===== src/rtl/leaf_router_buffered.sv =====
// Leaf router with buffered ingress: one GPU port and NUM_SPINES spine links, each ingress
// FIFO-backed, each egress a holding register with valid/ready backpressure.
// Handshake: a beat moves on a port at a rising edge iff valid && ready on that edge; valid never depends on ready.

module leaf_router_fifo #(
  parameter int W     = 22,
  parameter int DEPTH = 8
) (
  input  logic         clk,
  input  logic         reset,
  input  logic         i_push,
  input  logic [W-1:0] i_data,
  input  logic         i_pop,
  output logic [W-1:0] o_head,
  output logic         o_full,
  output logic         o_empty
);
  localparam int AW = $clog2(DEPTH);

  logic [W-1:0] r_mem [DEPTH];
  logic [AW:0]  r_wptr;
  logic [AW:0]  r_rptr;
  logic         w_do_push;
  logic         w_do_pop;

  // Extra pointer bit separates full from empty when the index bits match.
  assign o_empty   = (r_wptr == r_rptr);
  assign o_full    = (r_wptr[AW] != r_rptr[AW]) && (r_wptr[AW-1:0] == r_rptr[AW-1:0]);
  assign w_do_push = i_push && !o_full;
  assign w_do_pop  = i_pop && !o_empty;
  assign o_head    = r_mem[r_rptr[AW-1:0]];

  always_ff @(posedge clk) begin
    if (w_do_push && !reset) r_mem[r_wptr[AW-1:0]] <= i_data;
  end

  always_ff @(posedge clk) begin
    if (reset) begin
      r_wptr <= '0;
      r_rptr <= '0;
    end else begin
      if (w_do_push) r_wptr <= r_wptr + (AW+1)'(1);
      if (w_do_pop)  r_rptr <= r_rptr + (AW+1)'(1);
    end
  end
endmodule

module leaf_router_buffered #(
  parameter int         DWIDTH     = 16,
  parameter int         FIFO_DEPTH = 8,
  parameter int         NUM_SPINES = 4,
  parameter logic [3:0] GROUP_ID   = 4'b0001,
  parameter int         ROUTER_ID  = 3
) (
  input  logic                         clk,
  input  logic                         reset,
  input  logic                         arb_enable,
  input  logic [DWIDTH-1:0]            gpu_in_data,
  input  logic                         gpu_in_valid,
  output logic                         gpu_in_ready,
  input  logic [5:0]                   gpu_dest_addr,
  output logic [DWIDTH-1:0]            gpu_out_data,
  output logic                         gpu_out_valid,
  input  logic                         gpu_out_ready,
  input  logic [NUM_SPINES*DWIDTH-1:0] spine_in_data,
  input  logic [NUM_SPINES-1:0]        spine_in_valid,
  output logic [NUM_SPINES-1:0]        spine_in_ready,
  input  logic [NUM_SPINES*6-1:0]      spine_dest_addr,
  output logic [NUM_SPINES*DWIDTH-1:0] spine_out_data,
  output logic [NUM_SPINES-1:0]        spine_out_valid,
  input  logic [NUM_SPINES-1:0]        spine_out_ready,
  output logic [NUM_SPINES-1:0]        spine_fifo_in_full,
  output logic [NUM_SPINES-1:0]        spine_fifo_in_empty,
  output logic                         gpu_fifo_in_full,
  output logic                         gpu_fifo_in_empty,
  output logic                         crossbar_busy,
  output logic [2:0]                   current_grant,
  output logic [1:0]                   routing_direction,
  output logic [7:0]                   drop_count
);
  localparam int         NR  = NUM_SPINES + 1;
  localparam int         EW  = DWIDTH + 6;
  localparam logic [1:0] RID = 2'(ROUTER_ID);

  function automatic logic is_local(input logic [5:0] d);
    return (d[5:2] == GROUP_ID) && (d[1:0] == RID);
  endfunction

  logic [EW-1:0]         w_gpu_head;
  logic                  w_gpu_local;
  logic                  w_gpu_pop;
  logic [1:0]            w_gpu_tgt;
  logic                  w_gpu_tgt_free;
  logic                  w_gpu_to_spine;
  logic [EW-1:0]         w_sp_head [NUM_SPINES];
  logic [NUM_SPINES-1:0] w_sp_local;
  logic [NUM_SPINES-1:0] w_sp_free;
  logic [NUM_SPINES-1:0] w_sp_drop;
  logic [NUM_SPINES-1:0] w_sp_pop;
  logic [NUM_SPINES-1:0] w_sp_load;
  logic [NR-1:0]         w_req;
  logic                  w_found;
  logic [2:0]            w_winner;
  logic                  w_gpu_load;
  logic [DWIDTH-1:0]     w_gpu_load_data;
  logic [8:0]            w_drop_sum;
  logic [7:0]            w_drop_next;

  logic                  r_gpu_valid;
  logic [DWIDTH-1:0]     r_gpu_data;
  logic [2:0]            r_ptr;
  logic [2:0]            r_grant;
  logic [1:0]            r_dir;
  logic [7:0]            r_drop;

  leaf_router_fifo #(.W(EW), .DEPTH(FIFO_DEPTH)) u_gpu_fifo (
    .clk     (clk),
    .reset   (reset),
    .i_push  (gpu_in_valid),
    .i_data  ({gpu_dest_addr, gpu_in_data}),
    .i_pop   (w_gpu_pop),
    .o_head  (w_gpu_head),
    .o_full  (gpu_fifo_in_full),
    .o_empty (gpu_fifo_in_empty)
  );

  assign gpu_in_ready = !gpu_fifo_in_full;
  assign w_gpu_local  = is_local(w_gpu_head[EW-1:DWIDTH]);
  // Spine index is the low dest bits; the mask collapses to spine 0 when there is one link.
  assign w_gpu_tgt    = w_gpu_head[DWIDTH+1:DWIDTH] & 2'(NUM_SPINES - 1);

  for (genvar g = 0; g < NUM_SPINES; g++) begin : g_spine
    logic              r_valid;
    logic [DWIDTH-1:0] r_data;

    leaf_router_fifo #(.W(EW), .DEPTH(FIFO_DEPTH)) u_fifo (
      .clk     (clk),
      .reset   (reset),
      .i_push  (spine_in_valid[g]),
      .i_data  ({spine_dest_addr[g*6 +: 6], spine_in_data[g*DWIDTH +: DWIDTH]}),
      .i_pop   (w_sp_pop[g]),
      .o_head  (w_sp_head[g]),
      .o_full  (spine_fifo_in_full[g]),
      .o_empty (spine_fifo_in_empty[g])
    );

    assign spine_in_ready[g] = !spine_fifo_in_full[g];
    assign w_sp_local[g]     = is_local(w_sp_head[g][EW-1:DWIDTH]);
    assign w_sp_free[g]      = !r_valid || spine_out_ready[g];
    // Misrouted spine traffic has no egress; it is discarded whenever transfers are enabled.
    assign w_sp_drop[g]      = arb_enable && !spine_fifo_in_empty[g] && !w_sp_local[g];
    assign w_sp_pop[g]       = w_sp_drop[g] || (w_gpu_load && (w_winner == 3'(g + 1)));
    assign w_sp_load[g]      = w_gpu_to_spine && (w_gpu_tgt == 2'(g));

    assign spine_out_valid[g]                   = r_valid;
    assign spine_out_data[g*DWIDTH +: DWIDTH]   = r_data;

    always_ff @(posedge clk) begin
      if (reset) begin
        r_valid <= 1'b0;
        r_data  <= '0;
      end else if (w_sp_load[g]) begin
        r_valid <= 1'b1;
        r_data  <= w_gpu_head[DWIDTH-1:0];
      end else if (spine_out_ready[g]) begin
        r_valid <= 1'b0;
      end
    end
  end

  always_comb begin
    w_gpu_tgt_free = 1'b0;
    for (int i = 0; i < NUM_SPINES; i++) begin
      if (w_gpu_tgt == 2'(i)) w_gpu_tgt_free = w_sp_free[i];
    end
  end

  assign w_gpu_to_spine = arb_enable && !gpu_fifo_in_empty && !w_gpu_local && w_gpu_tgt_free;

  always_comb begin
    w_req    = '0;
    w_req[0] = !gpu_fifo_in_empty && w_gpu_local;
    for (int i = 0; i < NUM_SPINES; i++) begin
      w_req[i+1] = !spine_fifo_in_empty[i] && w_sp_local[i];
    end
  end

  // Round robin: first requester at or above the pointer, otherwise the lowest one below it.
  always_comb begin
    w_found  = 1'b0;
    w_winner = '0;
    for (int j = 0; j < NR; j++) begin
      if (!w_found && w_req[j] && (j >= int'(r_ptr))) begin
        w_found  = 1'b1;
        w_winner = 3'(j);
      end
    end
    for (int j = 0; j < NR; j++) begin
      if (!w_found && w_req[j]) begin
        w_found  = 1'b1;
        w_winner = 3'(j);
      end
    end
  end

  assign w_gpu_load = arb_enable && (!r_gpu_valid || gpu_out_ready) && w_found;
  assign w_gpu_pop  = (w_gpu_load && (w_winner == 3'd0)) || w_gpu_to_spine;

  always_comb begin
    w_gpu_load_data = w_gpu_head[DWIDTH-1:0];
    for (int i = 0; i < NUM_SPINES; i++) begin
      if (w_winner == 3'(i + 1)) w_gpu_load_data = w_sp_head[i][DWIDTH-1:0];
    end
  end

  always_comb begin
    w_drop_sum = {1'b0, r_drop};
    for (int i = 0; i < NUM_SPINES; i++) begin
      w_drop_sum = w_drop_sum + 9'(w_sp_drop[i]);
    end
  end

  assign w_drop_next = w_drop_sum[8] ? 8'hFF : w_drop_sum[7:0];

  always_ff @(posedge clk) begin
    if (reset) begin
      r_gpu_valid <= 1'b0;
      r_gpu_data  <= '0;
      r_ptr       <= '0;
      r_grant     <= '0;
      r_dir       <= 2'b00;
      r_drop      <= '0;
    end else begin
      if (w_gpu_load) begin
        r_gpu_valid <= 1'b1;
        r_gpu_data  <= w_gpu_load_data;
        r_grant     <= w_winner;
        r_ptr       <= (w_winner == 3'(NUM_SPINES)) ? 3'd0 : w_winner + 3'd1;
      end else if (gpu_out_ready) begin
        r_gpu_valid <= 1'b0;
      end
      r_dir  <= {w_gpu_load, w_gpu_to_spine};
      r_drop <= w_drop_next;
    end
  end

  assign gpu_out_valid     = r_gpu_valid;
  assign gpu_out_data      = r_gpu_data;
  assign current_grant     = r_grant;
  assign routing_direction = r_dir;
  assign drop_count        = r_drop;
  assign crossbar_busy     = !gpu_fifo_in_empty || !(&spine_fifo_in_empty)
                             || r_gpu_valid || (|spine_out_valid);
endmodule


===== config.mk =====
export PLATFORM = ihp-sg13g2
export DESIGN_NAME = leaf_router_buffered
export DESIGN_NICKNAME = d
export VERILOG_FILES = /design/src/rtl/leaf_router_buffered.sv
export SDC_FILE = /design/constraint.sdc
export NUM_CORES = 1
export LEC_CHECK = 0
export CORE_MARGIN = 24
export CORE_UTILIZATION = 60
export CTS_CLUSTER_DIAMETER = 50
export CTS_CLUSTER_SIZE = 6
export DETAILED_ROUTE_END_ITERATION = 16
export DONT_BUFFER_PORTS = 1
export PLACE_DENSITY = 0.78
export SLEW_MARGIN = 15
export SYNTH_ARGS = -nofsm -noshare
export SYNTH_HDL_FRONTEND = slang
export SYNTH_SLANG_ARGS = --single-unit

===== constraint.sdc =====
create_clock -name clk -period 4.64 [get_ports clk]
set_input_delay 1.392 -clock clk [delete_from_list [all_inputs] [get_ports clk]]
set_output_delay 1.392 -clock clk [all_outputs]
set_load 0.1 [all_outputs]

==> results of run 1 <==
-- state kept, by name, summed over array words and instances, names as in the netlist, named ones only --
name / count
current_grant: 3
drop_count: 8
g_spine.r_data: 64
g_spine.r_valid: 4
g_spine.u_fifo.r_mem: 704
g_spine.u_fifo.r_rptr: 16
g_spine.u_fifo.r_wptr: 16
gpu_out_data: 16
gpu_out_valid: 1
r_ptr: 3
routing_direction: 2
u_gpu_fifo.r_mem: 176
u_gpu_fifo.r_rptr: 4
u_gpu_fifo.r_wptr: 4
-- layout make-up --
class | count | area (um^2)
Clock buffer | 244 | 11000
Inverter | 39 | 223
Multi-Input combinational cell | 2056 | 32600
Tie cell | 1036 | 7520
Fill cell | 5571 | 40500
Timing Repair Buffer | 233 | 1720
Clock inverter | 27 | 172
Sequential cell | 1036 | 50800
-- per-stage QoR --
step                hold WS [ns]  power [mW]  instance area [um^2]  setup slack, ns  std cells
global route               0.318        31.3                104000            0.818       4671
detailed placement         0.307        19.8                 92800             1.07       4400
floorplan                  0.297        18.9                 95200             1.58       4624
CTS                        0.313        30.6                104000            0.885       4671
global placement           0.306        19.7                 92800             1.12       4400
finish                     0.311        30.6                104000            0.965       4671
-- metal layers --
metal   vias to the layer above  share of wire, %
Metal1                    14800                 -
Metal2                    13200                52
Metal3                      507                46
Metal4                       14               2.2
Metal5                        -             0.030
-- worst max-delay path: cells and delay by family, from the launching register on --
kind                      cells  cell delay [ns]
and+or+nand+nor               2             0.81
DFF                           1             0.27
xor gates and xnor gates      1             0.12
buffers and inverters         1             0.67
-- final timing paths --
| check | endpoint | slack [ns] |
|---|---|---|
| max | spine_fifo_in_full[0] | 0.97 |
| min | g_spine[2].u_fifo.r_mem[7][20] | 0.31 |
| max reg2reg | current_grant[2] | 1.35 |
| min reg2reg | g_spine[2].u_fifo.r_mem[7][20] | 0.31 |
-- power groups by stage --
stage                     sequential, mW  combinational, mW  clock (mW)
final                               15.7               4.08        10.7
after floorplan                     15.4               3.50           0
after detailed placement            15.8               4.01           0
after CTS                           15.7               4.06        10.8
after global routing                15.9               4.37        11.1
after global placement              15.8               3.96           0
-- cells in the final DEF, fill, tap and decap left out, drive strengths merged, types with 17 or more instances in the layout --
| cell type | synthesis | final |
|---|---|---|
| tiehi | 1 | 1036 |
| and2 | 24 | 24 |
| inv | 39 | 66 |
| xnor2 | 23 | 23 |
| a221oi | 24 | 24 |
| a21oi | 69 | 69 |
| nand4 | 17 | 17 |
| nand2b | 81 | 81 |
| and3 | 20 | 20 |
| nor2b | 33 | 33 |
| nor3 | 108 | 108 |
| nor4 | 67 | 67 |
| nor2 | 210 | 210 |
| mux2 | 930 | 930 |
| dfrbpq | 1036 | 1036 |
| a22oi | 18 | 18 |
| xor2 | 27 | 27 |
| nand3 | 41 | 41 |
| buf | 457 | 477 |
| o21ai | 61 | 61 |
| nand2 | 86 | 86 |
| mux4 | 165 | 165 |
-- logic make-up after synthesis --
kind of cell	Yosys count	share of synthesized area (%)
DFF	1036	57.9
and+or+nand+nor	731	7.81
xor gates and xnor gates	50	0.827
AOI/OAI and AO/OA	180	2.10
other	1	0.00827
buffers and inverters	496	4.98
muxes	1095	26.4
==> impl_metrics.tcl, run 1 <==
set metrics [dict create \
    place_congestion 0.511 \
    metal4_length_um 3590 \
    setup.worst_path.end_class "output port" \
    cts.reportedPaths.clkPinSlew_ns 0.02 \
    cts_num_sinks 1036 \
    fmax_mhz 272 \
    synth.most_common_cell "dfrbpq_1" \
    hold_buffers 0 \
    timing.final.max_slew_violations 0 \
    taps 0 \
    yosys-top-cells-area "dfrbpq_1 (58%), mux2_1 (19%), mux4_1 (7.2%)" \
    clock_latency_ns 0.41 \
    diodes 0 \
    final_layout_size_suffix_gt1_share_pct 6.92 \
    max_cap_violations 0 \
    swShare_pct 21.6 \
    nets 4755 \
    grtUsagemetal2_pct 26.7 \
    use_metal3_pct 18.7 \
    grt_pass1_vias 30800 \
    core_area_mm2 0.144 \
    tritoncts "built" \
    via_per_inst 6.10 \
    dp_hpwl_um 121000 \
    die_w_um 430 \
    violations "fanout limit" \
    slew_headroom_pct 56.0 \
    cp-start-kind "register" \
    chipHeight_um 430 \
    crit_chain "xor2_1 > nor3_2 > nand2_1 > inv_1" \
    cts-htree-levels 5 \
    period_needed_ns 3.67 \
    grtUsagemetal4_pct 0.227 \
    start_util_pct 60.7 \
    initialDrtViolationCount 1364 \
    io_buffers 0 \
    fin_crit_sh_pct 79.2 \
    route.metal3.wl_um 74700 \
    synth_ff_type "dfrbpq_1" \
    cts_root_buffer "buf_16" \
    cts_max_path_buffers 4 \
    final_util_pct 72.0 \
    grt_pass1_wl_um 240000 \
    worstMarginPinSlew_ns 1.10 \
    crit_path_start "g_spine[0].u_fifo.r_wptr[1]" \
    fanout_violations 1 \
    dieArea_mm2 0.185 \
    wl_metal2_um 85300 \
    rows 100 \
    track_usage_pct 11.2 \
    drt-wirelength-per-cell_um 35.0 \
    yosys_warnings 1 \
    synth_top_area_share_pct 57.9 \
    setup_violations 0 \
    synthCells 3589 \
    ys_ff_latch 1036 \
    antenna_found_initial 0 \
    synth_top_cell_by_area "dfrbpq_1" \
    ios 237 \
    drc 0 \
    dr_total_vias 28500 \
    finalWirelength_um 164000 \
    cts-resized-gates 0 \
    p_int_mw 24.0 \
    max_stage_delay_ns 0.67 \
    cts_setup_buffers 0 \
    gr-max-usage-layer "Metal2" \
    worstPathRequired_ns 3.25 \
    cp_slowest_cell "inv_1" \
    syn_avg_cell_area_um2 24.4 \
    skew_ns 0.0125 \
    seq_power_share_pct 51.5 \
    synthTopCellsByCount "dfrbpq_1 (1036), mux2_1 (930), buf_1 (316)" \
    status "complete, but fails checks" \
    cp_max_fo 7 \
    rsz0062_at_grt "no" \
    combPwrFrac_pct 13.4 \
    ant_nets 0 \
    hold_path.class "reg -> reg" \
    synth_cell_types 43 \
    path_class "reg -> out" \
    power_density_mw_per_mm2 294 \
    holdPathStages 1 \
    leakage_nw 3360 \
    hold_start "g_spine[2].u_fifo.r_mem[7][20]" \
    pwr-share-clk_pct 35.2 \
    grt_max_degree 148 \
    ir_drop_uv 7260 \
    arrival_ns 2.28 \
    syn_to_final_growth_pct 18.5 \
    yosysSeqAreaShare_pct 57.9 \
    synth_area_mm2 0.0877 \
    fin_setup_tns_ns 0 \
    gr-total-overflow 0 \
    power.switching_mw 6.60 \
    final-hold-violation-count 0 \
    rr_worst_depth 15 \
    cts_buffers 230 \
    dr.pass1.iters 4 \
]
Power figures use the tool's default switching activity.
==> run 2: changes to the inputs <==
- clock period: 4.64 -> 3.5 ns (I/O delays scaled with it)
==> impl_metrics.tcl, run 2 (synthesis results as in run 1) <==
set metrics [dict create \
    place_congestion 0.517 \
    fin_area_mm2 0.104 \
    max_cap_violations 0 \
    worstSetupEndpoint "crossbar_busy" \
    cp_num_buf_inv 1 \
    cp.depth 6 \
    syn_to_final_growth_pct 18.8 \
    setup.worst_path.end_class "output port" \
    seq_power_share_pct 51.5 \
    skew_ns 0.0155 \
    r2r-end "gpu_out_data[2]" \
    cp_max_fo 7 \
    io_buffers 0 \
    crit_path_start "g_spine[0].u_fifo.r_wptr[1]" \
    rsz0062_at_grt "no" \
    cts.reportedPaths.clkPinSlew_ns 0.02 \
    cts_buffers 230 \
    period_needed_ns 3.13 \
    track_usage_pct 11.3 \
    dpl-instance-area_mm2 0.0930 \
    die_w_um 430 \
    violations "fanout limit" \
    status "complete, but fails checks" \
    power.switching_mw 8.81 \
    fin_crit_sh_pct 89.5 \
    rr_worst_depth 14 \
    rows 100 \
    gr-total-overflow 0 \
    hold_path.class "reg -> reg" \
    hold_buffers 0 \
    slew_headroom_pct 72.8 \
    fanout_violations 1 \
    cts_max_path_buffers 4 \
    worstMarginPinSlew_ns 0.681 \
    dr.pass1.iters 6 \
    core_area_mm2 0.144 \
    drt-wirelength-per-cell_um 35.2 \
    cts_num_sinks 1036 \
    cts_setup_buffers 0 \
    taps 0 \
    antenna_found_initial 0 \
    nets 4773 \
    layout_common_cells "dfrbpq_1 (1036), tiehi (1036), mux2_1 (930), buf_16 (241), buf_1 (223)" \
    finalWirelength_um 165000 \
    swShare_pct 21.7 \
    worst-r2r-setup-slack_ns 0.51 \
    dp_hpwl_um 122000 \
    via_per_inst 6.11 \
    dr_total_vias 28700 \
    grt_pass1_vias 30700 \
    pwr-share-clk_pct 35.1 \
    combPwrFrac_pct 13.4 \
    start_util_pct 60.7 \
    p_int_mw 31.8 \
    crit_chain "xor2_1 > nor3_2 > nand2_1 > nor4_1 > nand4_1 > buf_1" \
    grt_pass1_wl_um 242000 \
    initialDrtViolationCount 1470 \
    setup_violations 0 \
    grt_max_degree 148 \
    ant_nets 0 \
    tritoncts "built" \
    final-hold-violation-count 0 \
    dieArea_mm2 0.185 \
    cp_top_family "simple AND/OR/NAND/NOR gates" \
    clock_latency_ns 0.42 \
    power_density_mw_per_mm2 389 \
    fin_setup_tns_ns 0 \
    worstPathRequired_ns 2.45 \
    chipHeight_um 430 \
    path_class "reg -> out" \
    leakage_nw 3340 \
    cts-resized-gates 0 \
    ir_drop_uv 5380 \
    fmax_mhz 319 \
    drc 0 \
    cp-start-kind "register" \
    cts_root_buffer "buf_16" \
    max_stage_delay_ns 0.37 \
    timing.final.max_slew_violations 0 \
    cp_slowest_cell "buf_1" \
    largest_reg_flops 704 \
    cts-htree-levels 5 \
    final_layout_size_suffix_gt1_share_pct 7.23 \
    ios 237 \
    arrival_ns 2.08 \
]
==> run 2: metal layers <==
layer	part of all wire, %	wire (um)	vias to the layer above	global-route usage [%]
Metal5	0.056	93	-	0
Metal4	2.4	3980	15	0.322
Metal3	46	76200	503	19.1
Metal2	51	85100	13300	26.6
Metal1	-	-	14800	-
==> run 2: cell type report <==
class	instances	area [um^2]
clock buffers	243	11000
tie cells	1036	7520
inverters	39	223
diodes	1	5.44
clock inverters	28	181
repair buffers	251	1920
fillers	5586	40300
flip-flops and latches	1036	50800
multi-input cells	2056	32600
==> run 2: worst min-delay path by stage <==
stage	startpoint	slack, ns	cells after the start	endpoint
after detailed placement	g_spine[1].u_fifo.r_mem[0][16]	0.31	1	g_spine[1].u_fifo.r_mem[0][16]
after global routing	g_spine[1].u_fifo.r_mem[0][16]	0.32	1	g_spine[1].u_fifo.r_mem[0][16]
final	g_spine[3].u_fifo.r_mem[2][17]	0.31	1	g_spine[3].u_fifo.r_mem[2][17]
after floorplan	g_spine[0].u_fifo.r_mem[3][20]	0.30	1	g_spine[0].u_fifo.r_mem[3][20]
after CTS	g_spine[3].u_fifo.r_mem[7][20]	0.31	1	g_spine[3].u_fifo.r_mem[7][20]
after global placement	g_spine[0].u_fifo.r_mem[7][21]	0.31	1	g_spine[0].u_fifo.r_mem[7][21]
==> run 2: metrics by stage <==
step / cells / hold slack (ns) / setup WS [ns] / power, mW / util (%)
after floorplan: 4624 / 0.297 / 0.781 / 25.1 / -
after global placement: 4418 / 0.306 / 0.573 / 26.2 / 64.4
after detailed placement: 4418 / 0.308 / 0.524 / 26.3 / 64.4
after CTS: 4689 / 0.315 / 0.333 / 40.6 / 72.1
after global routing: 4689 / 0.317 / 0.209 / 41.6 / 72.1
final: 4690 / 0.312 / 0.367 / 40.6 / 72.1
==> run 2: power groups by stage <==
stage / Sequential [mW] / Clock, mW / Combinational, mW
after global placement: 20.9 / 0 / 5.29
after global routing: 21.0 / 14.8 / 5.82
after detailed placement: 21.0 / 0 / 5.35
after CTS: 20.9 / 14.3 / 5.41
final: 20.9 / 14.3 / 5.43
after floorplan: 20.4 / 0 / 4.64
==> run 2: worst reg2reg max path, delay by kind of cell (launching register included) <==
| kind | cells | stage delay [ns] |
|---|---|---|
| flops | 1 | 0.28 |
| mux | 1 | 0.30 |
| simple gates | 4 | 0.73 |
| buf+inv | 5 | 0.99 |
| compound gates | 4 | 0.57 |
==> run 3: changes to the inputs <==
- SYNTH_HIERARCHICAL: default -> 1
==> impl_metrics.tcl, run 3 <==
set metrics [dict create \
    status "complete, but fails checks" \
    violations "fanout limit" \
    place_inst 4318 \
    cts_buffers 231 \
    cp_num_buf_inv 1 \
    max_cap_violations 0 \
    largest_reg_flops 704 \
    synth_top_cell_by_area "dfrbpq_1" \
    path_class "reg -> out" \
    antenna_found_initial 1 \
    ir_drop_uv 13800 \
    rows 101 \
    power.switching_mw 6.37 \
    cp-start-kind "register" \
    cp_top_family "simple AND/OR/NAND/NOR gates" \
    regArea_mm2 0.0508 \
    timing.final.max_slew_violations 0 \
    top_layer_used "Metal5" \
    dr.pass1.iters 5 \
    dieArea_mm2 0.188 \
    synth_cell_types 38 \
    die_w_um 433 \
    p_int_mw 30.0 \
    setup_violations 0 \
    yosys-top-cells-area "dfrbpq_1 (57%), mux2_1 (21%), mux4_1 (9.5%)" \
    combPwrFrac_pct 8.1 \
    synth_ff_type "dfrbpq_1" \
    ys_ff_latch 1036 \
    worstSetupEndpoint "crossbar_busy" \
    dp_hpwl_um 125000 \
    grt_pass1_vias 30600 \
    gr-total-overflow 0 \
    cts-htree-levels 5 \
    cts_setup_buffers 0 \
    period_needed_ns 3.19 \
    grt_max_degree 152 \
    cts_root_buffer "buf_16" \
    nets 4674 \
    fill_cells 5655 \
    route.metal3.wl_um 77500 \
    synthTopCellsByCount "dfrbpq_1 (1036), mux2_1 (1021), mux4_1 (221)" \
    yosys_warnings 8 \
    io_buffers 0 \
    max_stage_delay_ns 0.51 \
    initialDrtViolationCount 1452 \
    ant_nets 0 \
    place_congestion 0.548 \
    drc 0 \
    dr_total_vias 28400 \
    drt-wirelength-per-cell_um 36.3 \
    synth_xor_area_share_pct 0.538 \
    fmax_mhz 313 \
    metal4_length_um 2730 \
    rr_worst_depth 14 \
    slew_headroom_pct 68.1 \
    synth.area.mux_share_pct 30.3 \
    wl_metal2_um 86400 \
    hold_buffers 0 \
    cp.depth 6 \
    final_layout_size_suffix_gt1_share_pct 6.53 \
    worst-r2r-setup-slack_ns 0.45 \
    synth_top_area_share_pct 57.0 \
    final-hold-violation-count 0 \
    chipHeight_um 433 \
    yosysSeqAreaShare_pct 57.0 \
    cts_max_path_buffers 4 \
    pwr-share-clk_pct 39.3 \
    fin_setup_tns_ns 0 \
    synthCells 3378 \
    crit_path_start "g_spine[1].u_fifo/r_wptr[1]" \
    cts_num_sinks 1036 \
    seq_power_share_pct 52.6 \
    cts-resized-gates 0 \
    track_usage_pct 11.3 \
    cp_slowest_cell "nor4_2" \
    rsz0062_at_grt "no" \
    tritoncts "built" \
    cts.reportedPaths.clkPinSlew_ns 0.02 \
    synth_comb_area_leader "multiplexers" \
    grt_pass1_wl_um 246000 \
    layout_common_cells "dfrbpq_1 (1036), tiehi (1036), mux2_1 (1021), buf_1 (254), buf_16 (241)" \
    ios 237 \
    multi_input_area_mm2 0.0335 \
    worstPathRequired_ns 2.45 \
    synth_area_mm2 0.0890 \
    fin_crit_sh_pct 91.2 \
    arrival_ns 2.14 \
    synth.most_common_cell "dfrbpq_1" \
    crit_chain "xor2_1 > nor4_2 > nand4_1 > nor3_1 > nand2_1 > buf_8" \
    start_util_pct 60.6 \
    finalWirelength_um 167000 \
    synth-simple-area-share_pct 4.59 \
    dpl-instance-area_mm2 0.0941 \
    syn_to_final_growth_pct 18.4 \
    taps 0 \
    leakage_nw 3470 \
    r2r-end "u_gpu_fifo/r_rptr[3]" \
    synth_compound_area_share_pct 2.23 \
    skew_ns 0.0118 \
    core_area_mm2 0.147 \
    swShare_pct 17.5 \
    via_per_inst 6.17 \
    clock_latency_ns 0.41 \
    hold_path.class "reg -> reg" \
    worstMarginPinSlew_ns 0.799 \
    power.total_mw 36.4 \
    fanout_violations 1 \
    cp_max_fo 8 \
    setup.worst_path.end_class "output port" \
    fin_area_mm2 0.105 \
    power_density_mw_per_mm2 345 \
    instances_no_fill 4601 \
    syn_avg_cell_area_um2 26.3 \
]
run 3: changes by cell type after synthesis, moves of 20 or more:
cell and change:
nand2_1 +85, nand2b_1 -55, buf_2 -34, buf_8 +81
nor3_1 -74, mux4_1 +56, nor2_1 -136, mux2_1 +91
buf_1 -116, nor4_1 -41, nand4_1 +20, a21oi_1 +38
run 3: kinds of logic after synthesis:
kind of cell	Yosys count
mux	1242
buf+inv	406
compound gates	199
xor+xnor	33
simple gates	456
other cells	6
flops	1036
run 3: worst register-to-register path: stages, from the launching register on:
cell	delay (ns)
dfrbpq_1	0.36
buf_2	0.29
mux4_1	0.27
mux2_1	0.11
nand2b_1	0.21
or4_1	0.31
a21o_1	0.17
nand4_1	0.06
nand2_1	0.19
nor2_2	0.18
nand2_1	0.09
o21ai_1	0.22
nand4_1	0.19
or3_1	0.17
a21oi_1	0.09
run 3: metrics by stage:
stage               setup slack [ns]  util (%)  hold slack, ns
floorplan                      0.308         -           0.298
global placement               0.581      64.0           0.308
detailed placement             0.525      64.0           0.309
CTS                            0.341      71.7           0.316
global route                   0.192      71.7           0.323
finish                         0.308      71.7           0.313
run 3: final cells by class:
| cell class | instances | share of cell area, % |
|---|---|---|
| Sequential cell | 1036 | 48.2 |
| Multi-Input combinational cell | 1930 | 31.8 |
| Clock buffer | 244 | 10.4 |
| Tie cell | 1036 | 7.14 |
| Timing Repair Buffer | 283 | 2.06 |
| Clock inverter | 30 | 0.184 |
| Inverter | 33 | 0.170 |
| Antenna cell | 9 | 0.0465 |
run 3: layer usage:
metal / GRT usage (%) / vias to the layer above
Metal1: - / 14700
Metal5: 0.0340 / -
Metal2: 26.5 / 13300
Metal3: 19.2 / 432
Metal4: 0.0374 / 16
run 3: how the worst min path moves through the flow:
stage | cells after the start | end | slack (ns) | from
floorplan | 2 | g_spine[1].r_valid | 0.30 | g_spine[1].r_valid
global placement | 1 | g_spine[1].u_fifo/r_mem[4][9] | 0.31 | g_spine[1].u_fifo/r_mem[4][9]
detailed placement | 1 | u_gpu_fifo/r_mem[2][9] | 0.31 | u_gpu_fifo/r_mem[2][9]
CTS | 1 | g_spine[3].u_fifo/r_mem[2][10] | 0.32 | g_spine[3].u_fifo/r_mem[2][10]
global route | 1 | u_gpu_fifo/r_mem[6][3] | 0.32 | u_gpu_fifo/r_mem[6][3]
finish | 1 | g_spine[0].u_fifo/r_mem[7][14] | 0.31 | g_spine[0].u_fifo/r_mem[7][14]
run 3: power groups by stage:
stage | sequential (mW) | combinational [mW] | clock [mW]
floorplan | 18.9 | 2.43 | 0
global placement | 19.2 | 2.85 | 0
detailed placement | 19.3 | 2.91 | 0
CTS | 19.1 | 2.95 | 14.3
global route | 19.3 | 3.21 | 14.8
finish | 19.1 | 2.96 | 14.3
